<file path="config.mk">
export PLATFORM = asap7
export DESIGN_NAME = dir_key_conditioner
export DESIGN_NICKNAME = d
export VERILOG_FILES = /design/src/rtl/dir_key_conditioner.sv
export SDC_FILE = /design/constraint.sdc
export NUM_CORES = 1
export LEC_CHECK = 0
export BUFFER_PORTS_ARGS = -buffer_cell BUFx4_ASAP7_75t_R
export CORE_UTILIZATION = 62
export CORNER = BC
export CTS_BUF_LIST = BUFx4_ASAP7_75t_R BUFx8_ASAP7_75t_R
export DETAILED_ROUTE_END_ITERATION = 7
export HOLD_SLACK_MARGIN = 8.0
export PLACE_DENSITY = 0.87
export SYNTH_ARGS = -nofsm -noshare
export SYNTH_HDL_FRONTEND = slang
export SYNTH_SLANG_ARGS = --single-unit
export TNS_END_PERCENT = 10
</file>
<file path="constraint.sdc">
# times in ps, capacitances in fF
create_clock -name clk_25m -period 230 [get_ports clk_25m]
set_input_delay 23 -clock clk_25m [delete_from_list [all_inputs] [get_ports clk_25m]]
set_output_delay 23 -clock clk_25m [all_outputs]
set_load 5 [all_outputs]
</file>
<file path="src/rtl/dir_key_conditioner.sv">
`default_nettype none
// ============================================================================
// Module      : dir_key_conditioner
// Description : Conditions the five raw, bouncing tank-game push-buttons into
//               clean control signals for the VGA top. Each button passes
//               through a 2-flop synchronizer and a per-key debouncer. The
//               four direction keys then feed a sticky one-hot selector, and
//               the fire key produces a single-cycle pulse per press.
//
//               Optional feature macro: FIRE_REPEAT_EN
//                 defined   -> fire_pulse also auto-repeats every
//                              REPEAT_CYCLES cycles while fire is held
//                 undefined -> exactly one fire_pulse per accepted press
//
// Ports       : clk_25m     in   pixel clock, rising edge
//               rst_n       in   asynchronous, active-low reset
//               key_n[4:0]  in   raw buttons, active-low
//                                [4]=up [3]=down [2]=left [1]=right [0]=fire
//               direction   out  one-hot held direction (1000 up, 0100 down,
//                                0010 left, 0001 right, 0000 none)
//               dir_change  out  1-cycle pulse when direction takes a new
//                                nonzero value
//               fire_pulse  out  1-cycle pulse on fire press / repeat
//               key_state   out  debounced pressed state, active-high
//
// Revision    : 1.0  initial release
// ============================================================================
module dir_key_conditioner #(
    parameter int DEB_CYCLES    = 250000,
    parameter int CNT_W         = 18,
    parameter int REPEAT_CYCLES = 6250000
) (
    input  logic       clk_25m,
    input  logic       rst_n,
    input  logic [4:0] key_n,
    output logic [3:0] direction,
    output logic       dir_change,
    output logic       fire_pulse,
    output logic [4:0] key_state
);

    localparam logic [CNT_W-1:0] c_deb_last = CNT_W'(DEB_CYCLES - 1);

    // ------------------------------------------------------------------------
    // Elaboration-time configuration guards
    // ------------------------------------------------------------------------
    generate
        if ((2 ** CNT_W) <= DEB_CYCLES) begin : g_bad_cnt_w
            $error("dir_key_conditioner: CNT_W too small for DEB_CYCLES");
        end
        if (REPEAT_CYCLES < 2) begin : g_bad_repeat
            $error("dir_key_conditioner: REPEAT_CYCLES must be at least 2");
        end
    endgenerate

    // ------------------------------------------------------------------------
    // Synchronizer: kept in the raw active-low polarity so that the reset
    // value of '1 means "released".
    // ------------------------------------------------------------------------
    logic [4:0] r_sync1;
    logic [4:0] r_sync2;
    logic [4:0] w_pressed;
    logic [4:0] w_key_state;

    always_ff @(posedge clk_25m or negedge rst_n) begin
        if (!rst_n) begin
            r_sync1 <= '1;
            r_sync2 <= '1;
        end else begin
            r_sync1 <= key_n;
            r_sync2 <= r_sync1;
        end
    end

    assign w_pressed = ~r_sync2;

    // ------------------------------------------------------------------------
    // Per-key debouncer: the counter runs only while the synchronized level
    // disagrees with the accepted state, so any disagreement shorter than
    // DEB_CYCLES cycles is forgotten as soon as the level agrees again.
    // ------------------------------------------------------------------------
    genvar k;
    generate
        for (k = 0; k < 5; k++) begin : g_key
            logic [CNT_W-1:0] r_cnt;
            logic             r_state;

            always_ff @(posedge clk_25m or negedge rst_n) begin
                if (!rst_n) begin
                    r_cnt   <= '0;
                    r_state <= 1'b0;
                end else if (w_pressed[k] == r_state) begin
                    r_cnt <= '0;
                end else if (r_cnt == c_deb_last) begin
                    r_state <= ~r_state;
                    r_cnt   <= '0;
                end else begin
                    r_cnt <= r_cnt + 1'b1;
                end
            end

            assign w_key_state[k] = r_state;
        end
    endgenerate

    // ------------------------------------------------------------------------
    // Direction select. key_state[4:1] lines up bit-for-bit with the one-hot
    // direction encoding, so the held key can be checked with a plain AND.
    // ------------------------------------------------------------------------
    logic [3:0] r_dir;
    logic       r_dir_change;
    logic [3:0] w_sel_next;

    always_comb begin
        w_sel_next = 4'b0000;
        if ((r_dir != 4'b0000) && ((r_dir & w_key_state[4:1]) != 4'b0000)) begin
            // Sticky: the current key wins even over higher-priority keys.
            w_sel_next = r_dir;
        end else if (w_key_state[4]) begin
            w_sel_next = 4'b1000;
        end else if (w_key_state[3]) begin
            w_sel_next = 4'b0100;
        end else if (w_key_state[2]) begin
            w_sel_next = 4'b0010;
        end else if (w_key_state[1]) begin
            w_sel_next = 4'b0001;
        end
    end

    always_ff @(posedge clk_25m or negedge rst_n) begin
        if (!rst_n) begin
            r_dir        <= 4'b0000;
            r_dir_change <= 1'b0;
        end else begin
            r_dir        <= w_sel_next;
            r_dir_change <= (w_sel_next != r_dir) && (w_sel_next != 4'b0000);
        end
    end

    // ------------------------------------------------------------------------
    // Fire: edge detect on the debounced state, plus optional auto-repeat.
    // r_fire_prev is the debounced fire level one cycle late; the repeat
    // counter starts on the cycle after the press pulse so that repeats land
    // exactly REPEAT_CYCLES cycles after the previous pulse.
    // ------------------------------------------------------------------------
    logic r_fire_prev;
    logic r_fire_pulse;
    logic w_fire_rise;
    logic w_fire_repeat;

    assign w_fire_rise = w_key_state[0] & ~r_fire_prev;

`ifdef FIRE_REPEAT_EN
    localparam int RC_W = $clog2(REPEAT_CYCLES);
    localparam logic [RC_W-1:0] c_rc_last = RC_W'(REPEAT_CYCLES - 1);

    logic [RC_W-1:0] r_rc;

    assign w_fire_repeat = w_key_state[0] & r_fire_prev & (r_rc == c_rc_last);

    always_ff @(posedge clk_25m or negedge rst_n) begin
        if (!rst_n) begin
            r_rc <= '0;
        end else if (!(w_key_state[0] && r_fire_prev) || w_fire_repeat) begin
            r_rc <= '0;
        end else begin
            r_rc <= r_rc + 1'b1;
        end
    end
`else
    assign w_fire_repeat = 1'b0;
`endif

    always_ff @(posedge clk_25m or negedge rst_n) begin
        if (!rst_n) begin
            r_fire_prev  <= 1'b0;
            r_fire_pulse <= 1'b0;
        end else begin
            r_fire_prev  <= w_key_state[0];
            r_fire_pulse <= w_fire_rise | w_fire_repeat;
        end
    end

    // ------------------------------------------------------------------------
    // Outputs
    // ------------------------------------------------------------------------
    assign key_state  = w_key_state;
    assign direction  = r_dir;
    assign dir_change = r_dir_change;
    assign fire_pulse = r_fire_pulse;

endmodule
`default_nettype wire
</file>
==> results of run 1 <==
## through the flow
stage	total power, µW	instance area (µm²)	instances	utilization [%]
2_1_floorplan	513	86.5	638	-
3_3_place_gp	536	90.2	729	69.5
3_5_place_dp	538	90.2	729	69.5
4_1_cts	927	93.3	764	71.8
5_1_grt	955	93.6	769	72.1
6_report	924	93.6	769	72.1
## final timing paths
| path | start | to | slack (ps) | cells past startpoint |
|---|---|---|---|---|
| max in group asynchronous | rst_n | g_key[0].r_cnt[0] | 140 | 5 |
| min reg2reg | r_sync1[1] | r_sync2[1] | 29 | 1 |
| max reg2reg | g_key[0].r_cnt[0] | g_key[0].r_cnt[15] | 20 | 4 |
| min | rst_n | g_key[2].r_state | 18 | 4 |
| min in group clk_25m | key_n[0] | r_sync1[0] | 21 | 5 |
| max | g_key[0].r_cnt[0] | g_key[0].r_cnt[15] | 20 | 4 |
## metal layers
| layer | GRT usage (%) | share of wire (%) | up-vias |
|---|---|---|---|
| M7 | 0 | 0 | - |
| M6 | 0 | 0 | 0 |
| M5 | 3.00 | 2.0 | 0 |
| M4 | 1.68 | 9.2 | 25 |
| M3 | 19.8 | 54 | 348 |
| M2 | 21.3 | 35 | 3097 |
| M1 | - | - | 2040 |
## registers in the layout, summed over array words and instances, names as in the netlist
signal and count:
r_sync2 5, r_sync1 5, direction 4, g_key.r_state 5, r_fire_prev 1, dir_change 1, g_key.r_cnt 90, fire_pulse 1
## cells in the mapped netlist (3+ instances only)
cell type,count,area (µm²)
OR4x1,36,3.67
AO31x2,3,0.700
INVx1,50,2.19
AOI21x1,3,0.350
AND2x2,20,1.75
NOR3x1,4,0.642
OR3x1,42,3.67
DFFASRHQNx1,112,42.5
AO21x1,4,0.350
AND3x1,50,4.37
OA21x2,8,0.816
NOR2x1,6,0.525
BUFx2,23,1.68
OR5x1,12,1.40
NAND2x1,44,3.85
OA211x2,11,1.28
OAI21x1,31,3.62
OR2x2,15,1.31
AND4x1,18,1.84
XOR2x2,10,1.60
XNOR2x2,10,1.60
## final cells by class
class                   instances  area (µm²)  share of cell area, %
clock buffers                  12        1.37                   1.46
clock inverters                 4       0.335                  0.358
inverters                      50        2.19                   2.34
multi-input cells             339        35.1                   37.5
flip-flops and latches        112        42.5                   45.4
well taps                      84        2.45                   2.62
tie cells                     112        4.90                   5.23
repair buffers                 56        4.80                   5.12
## cell families after synthesis
group | share of synthesized area, %
buffers and inverters | 4.95
XOR/XNOR | 3.93
flip-flops | 52.0
AO/OA/AOI/OAI | 9.68
AND/OR/NAND/NOR | 29.4
other | 0.0536
## placed cells by master (no fill, tap or decap), types with 8 or more instances in the layout
| cell | n |
|---|---|
| DFFASRHQNx1 | 112 |
| OR4x1 | 36 |
| XOR2x2 | 10 |
| OA211x2 | 11 |
| OR2x2 | 15 |
| BUFx3 | 15 |
| XNOR2x2 | 10 |
| OR3x1 | 42 |
| AND4x1 | 18 |
| TIEHIx1 | 112 |
| NAND2x1 | 44 |
| BUFx2 | 24 |
| OAI21x1 | 31 |
| OR5x1 | 12 |
| AND3x1 | 50 |
| BUFx4 | 27 |
| OA21x2 | 8 |
| INVx1 | 50 |
| AND2x2 | 20 |
## power by group through the flow
stage | logic, µW | clock network [µW] | registers (µW)
3_3_place_gp | 75.0 | 0 | 461
5_1_grt | 91.3 | 416 | 448
6_report | 86.1 | 391 | 447
2_1_floorplan | 50.6 | 0 | 462
4_1_cts | 83.4 | 396 | 447
3_5_place_dp | 76.1 | 0 | 462
## critical path: cells and delay by family, from the launching register on
family	cells	cell delay, ps
simple gates	2	92
compound gates	2	55
flops	1	59
## what timing repair did
item                      CTS  global route
hold buffers               19             5
hold endpoints to repair   55             5
resized for setup           0             0
==> impl_metrics.tcl, run 1 <==
set metrics [dict create \
    cts_sinks 112 \
    grt_max_degree 42 \
    ys_seq_area_share_pct 52.0 \
    power_density_nw_per_um2 9870 \
    area_delta_synth_final_pct 14.6 \
    path_clk_slew_ps 23 \
    min_period_ps 210 \
    syn_inst 527 \
    drc_errors 0 \
    grtUsageTotal_pct 9.32 \
    whs_ps 17.7 \
    cts_max_level 3 \
    skew_ps 4.21 \
    p_leak_uw 0.0412 \
    gp_congestion 0.576 \
    cp.arrival_ps 258 \
    seqPwrFrac_pct 48.4 \
    cts_buffers 9 \
    core-area_um2 130 \
    share_comb_of_total_power_pct 9.3 \
    drive_gt1_share_pct 22.8 \
    start_util_pct 62.9 \
    avgViaCountPerCell 7.17 \
    vias 5510 \
    wire_per_inst_um 1.72 \
    synth_cell_types 32 \
    worst-setup-path-type "reg2reg" \
    fin_crit_sh_pct 91.5 \
    die-area_um2 182 \
    tritoncts "done" \
    drt-total-wl_mm 1.32 \
    setup_ws_ps 19.6 \
    placement_rows 42 \
    nets 687 \
    grt_pass1_vias 5049 \
    syn_area_um2 81.7 \
    ant_nets 0 \
    synth-seq-cells 112 \
    synth_flop_cell "DFFASRHQNx1" \
    drt-m2-wl_um 457 \
    tns_ps 0 \
    synth_area_per_cell_um2 0.155 \
    diodes 0 \
    cp_slowest_stage_delay_ps 59 \
    path_cells "OR5x2 > OR5x1 > OA21x2 > OA211x2" \
    vdd_drop_max_mv 4.54 \
    clock_latency_ps 52 \
    tightestPinTransition_ps 103 \
    num_io_pins 18 \
    dieWidth_um 13.5 \
    drt_iter0_markers 165 \
    rsz0062_at_grt "false" \
    cts_post_setup_buffers_inserted 0 \
    finalSetupViolations 0 \
    status "complete, no violations" \
    hold_viol_final 0 \
    power.switching_uw 303 \
    grt_pass1_wl_mm 2.22 \
    drtPass1Iterations 3 \
    switching_share_pct 32.7 \
    cts-root-buf "BUFx4" \
    dr_wl_m4_um 122 \
    fmax_mhz 4750 \
    async_reset_ff_share_pct 100 \
    internal-power_uw 622 \
    end_kind "flip-flop" \
    critPathMaxFanout 7 \
    grt-ovfl-total 0 \
    cts_buffer_depth 2 \
    detailed_place_hpwl_um 938 \
    wl_m3_um 716 \
    crit_path_start_kind "flip-flop" \
    hp-class "in2async" \
    clkPwrFrac_pct 42.3 \
    ys_warn_count 1 \
    crit_slowest_cell "DFFASRHQNx1" \
    pre_cts_slack_ps 24.5 \
    slew_headroom_pct 67.7 \
    die_h_um 13.5 \
    required_ps 277 \
    nFillCells 593 \
    slew_viol_final 0 \
    io_buffers 17 \
    maxCapViolCount 0 \
]
(Power assumes the default switching activity.)
==> run 2, diff against run 1 <==
--- a/config.mk
+++ b/config.mk
@@ -6,12 +6,12 @@
 export NUM_CORES = 1
 export LEC_CHECK = 0
 export BUFFER_PORTS_ARGS = -buffer_cell BUFx4_ASAP7_75t_R
-export CORE_UTILIZATION = 62
+export CORE_UTILIZATION = 28
 export CORNER = BC
 export CTS_BUF_LIST = BUFx4_ASAP7_75t_R BUFx8_ASAP7_75t_R
 export DETAILED_ROUTE_END_ITERATION = 7
 export HOLD_SLACK_MARGIN = 8.0
-export PLACE_DENSITY = 0.87
+export PLACE_DENSITY = 0.51
 export SYNTH_ARGS = -nofsm -noshare
 export SYNTH_HDL_FRONTEND = slang
 export SYNTH_SLANG_ARGS = --single-unit
==> constraint.sdc (replaced) <==
# times in ps, capacitances in fF
create_clock -name clk_25m -period 184 [get_ports clk_25m]
set_input_delay 18.4 -clock clk_25m [delete_from_list [all_inputs] [get_ports clk_25m]]
set_output_delay 18.4 -clock clk_25m [all_outputs]
set_load 5 [all_outputs]
==> impl_metrics.tcl, run 2 (same netlist as run 1, synthesis figures left out) <==
set metrics [dict create \
    path_cells "OR5x1 > OR5x2 > OAI21x1 > OA211x2" \
    diodes 0 \
    drtPass1Iterations 4 \
    fin_crit_sh_pct 99.8 \
    required_ps 223 \
    cp.arrival_ps 223 \
    slew_headroom_pct 59.9 \
    vdd_drop_max_mv 3.54 \
    rsz0062_at_grt "true" \
    dp_cells 851 \
    post-route-cell-area_um2 102 \
    cp_slowest_stage_delay_ps 48 \
    cpLargestDelayFamily "simple AND/OR/NAND/NOR gates" \
    detailed_place_hpwl_mm 1.10 \
    start_util_pct 28.7 \
    nets 770 \
    dieWidth_um 19.1 \
    num_io_pins 18 \
    vias 5719 \
    hold_viol_final 0 \
    finalSetupViolations 0 \
    worst-path-buf-inv 0 \
    core-area_um2 285 \
    die-area_um2 364 \
    clock_latency_ps 52 \
    area_delta_synth_final_pct 25.0 \
    tritoncts "done" \
    drt-total-wl_mm 1.52 \
    status "complete, no violations" \
    crit_path_start_kind "flip-flop" \
    cts_max_level 3 \
    placement_rows 62 \
    maxCapViolCount 0 \
    globalRoutem3Util_pct 10.9 \
    cts_buffers 9 \
    avgViaCountPerCell 6.42 \
    drive_gt1_share_pct 31.9 \
    end_kind "flip-flop" \
    slew_viol_final 0 \
    ant_nets 0 \
    grt_use_m2_pct 12.1 \
    power_density_nw_per_um2 11300 \
    min_period_ps 184 \
    crit_slowest_cell "OR5x2" \
    fmax_mhz 5450 \
    grt_max_degree 32 \
    cts_buffer_depth 2 \
    critPathMaxFanout 7 \
    path_clk_slew_ps 23 \
    wire_per_inst_um 1.71 \
    grtUsageTotal_pct 5.25 \
    io_buffers 17 \
    cts_sinks 112 \
    gp_congestion 0.529 \
    mostFrequentLayoutCells "112 x DFFASRHQNx1, 112 x TIEHIx1, 97 x BUFx3" \
    p_leak_uw 0.0536 \
    grt_pass1_wl_mm 2.52 \
    tightestPinTransition_ps 128 \
    nFillCells 1363 \
    cts-root-buf "BUFx4" \
    worst-setup-path-type "reg2reg" \
    die_h_um 19.1 \
    drt_iter0_markers 175 \
    drc_errors 0 \
    grt-busiest-layer "M2" \
    largest_reg_flops 90 \
    largest_register "g_key.r_cnt" \
    use_m4_pct 1.01 \
    final_cells 891 \
    hp-class "in2async" \
    grt-ovfl-total 0 \
    skew_ps 4.42 \
    grt_pass1_vias 5409 \
    dpl_cell_area_um2 98.6 \
    final_util_pct 35.9 \
]
==> run 2: cell count changes in the layout (fill, tap and decap cells not counted), moves of 2 or more <==
| cell | previous run | this run |
|---|---|---|
| BUFx4f | 0 | 2 |
| OR4x2 | 2 | 6 |
| OR4x1 | 36 | 32 |
| BUFx3 | 15 | 97 |
| BUFx6f | 0 | 2 |
==> run 2: stage by stage <==
step | setup TNS, ps | worst slack [ps] | total power, µW | hold WS [ps]
after floorplan | -163 | -12.4 | 641 | -7.39
after global placement | -3.26 | -1.25 | 689 | 24.7
after detailed placement | -12.8 | -4.64 | 691 | 24.7
after CTS | -1.17 | -1.13 | 1160 | 8.94
after global routing | -15.9 | -5.21 | 1200 | 8.70
final | 0 | 0.361 | 1150 | 8.45
==> run 2: area by class of cell <==
class | count | area, µm² | share of cell area [%]
sequential | 112 | 42.5 | 41.6
multi-input combinational | 339 | 35.2 | 34.5
timing repair buffer | 139 | 12.2 | 12.0
tie | 112 | 4.90 | 4.80
tap | 124 | 3.62 | 3.54
inverter | 50 | 2.20 | 2.16
clock buffer | 12 | 1.30 | 1.27
clock inverter | 3 | 0.219 | 0.214
==> run 2: final timing paths <==
kind	from	slack, ps	depth (start not counted)	end
setup / recovery	g_key[1].r_cnt[1]	0.4	4	g_key[1].r_cnt[16]
hold / removal	rst_n	8	4	direction[3]
setup reg to reg	g_key[1].r_cnt[1]	0.4	4	g_key[1].r_cnt[16]
hold reg to reg	r_sync1[1]	30	1	r_sync2[1]
max in group asynchronous	rst_n	91	4	r_sync1[2]
min in group clk_25m	key_n[3]	17	5	r_sync1[3]
==> run 2: worst reg2reg max path: stages (launching register included) <==
cell	delay, ps
DFFASRHQNx1	48
OR5x1	45
OR5x2	49
OAI21x1	12
OA211x2	20
==> run 2: repair_timing <==
item                                    4_1_cts  5_1_grt
pin swaps                                     3        8
endpoints found under the setup margin        8       20
resized for setup                             4        5
endpoints found under the hold margin        36        0
hold buffers                                 23        0
setup buffers                                 1        1
==> run 2: where the power goes <==
group / leakage [µW] / total, µW / switching (µW) / internal [µW]
logic: 0.0411 / 132 / 77.3 / 54.5
clock network: 0.00114 / 466 / 290 / 176
registers: 0.0114 / 551 / 8.35 / 543
total: 0.0536 / 1150 / 376 / 773
==> run 2: routing by layer <==
metal	up-vias	wire length [µm]	part of all wire [%]
M1	2205	-	-
M7	-	0	0
M6	0	0	0
M2	3325	632	42
M4	18	63	4.1
M3	171	800	53
M5	0	26	1.7
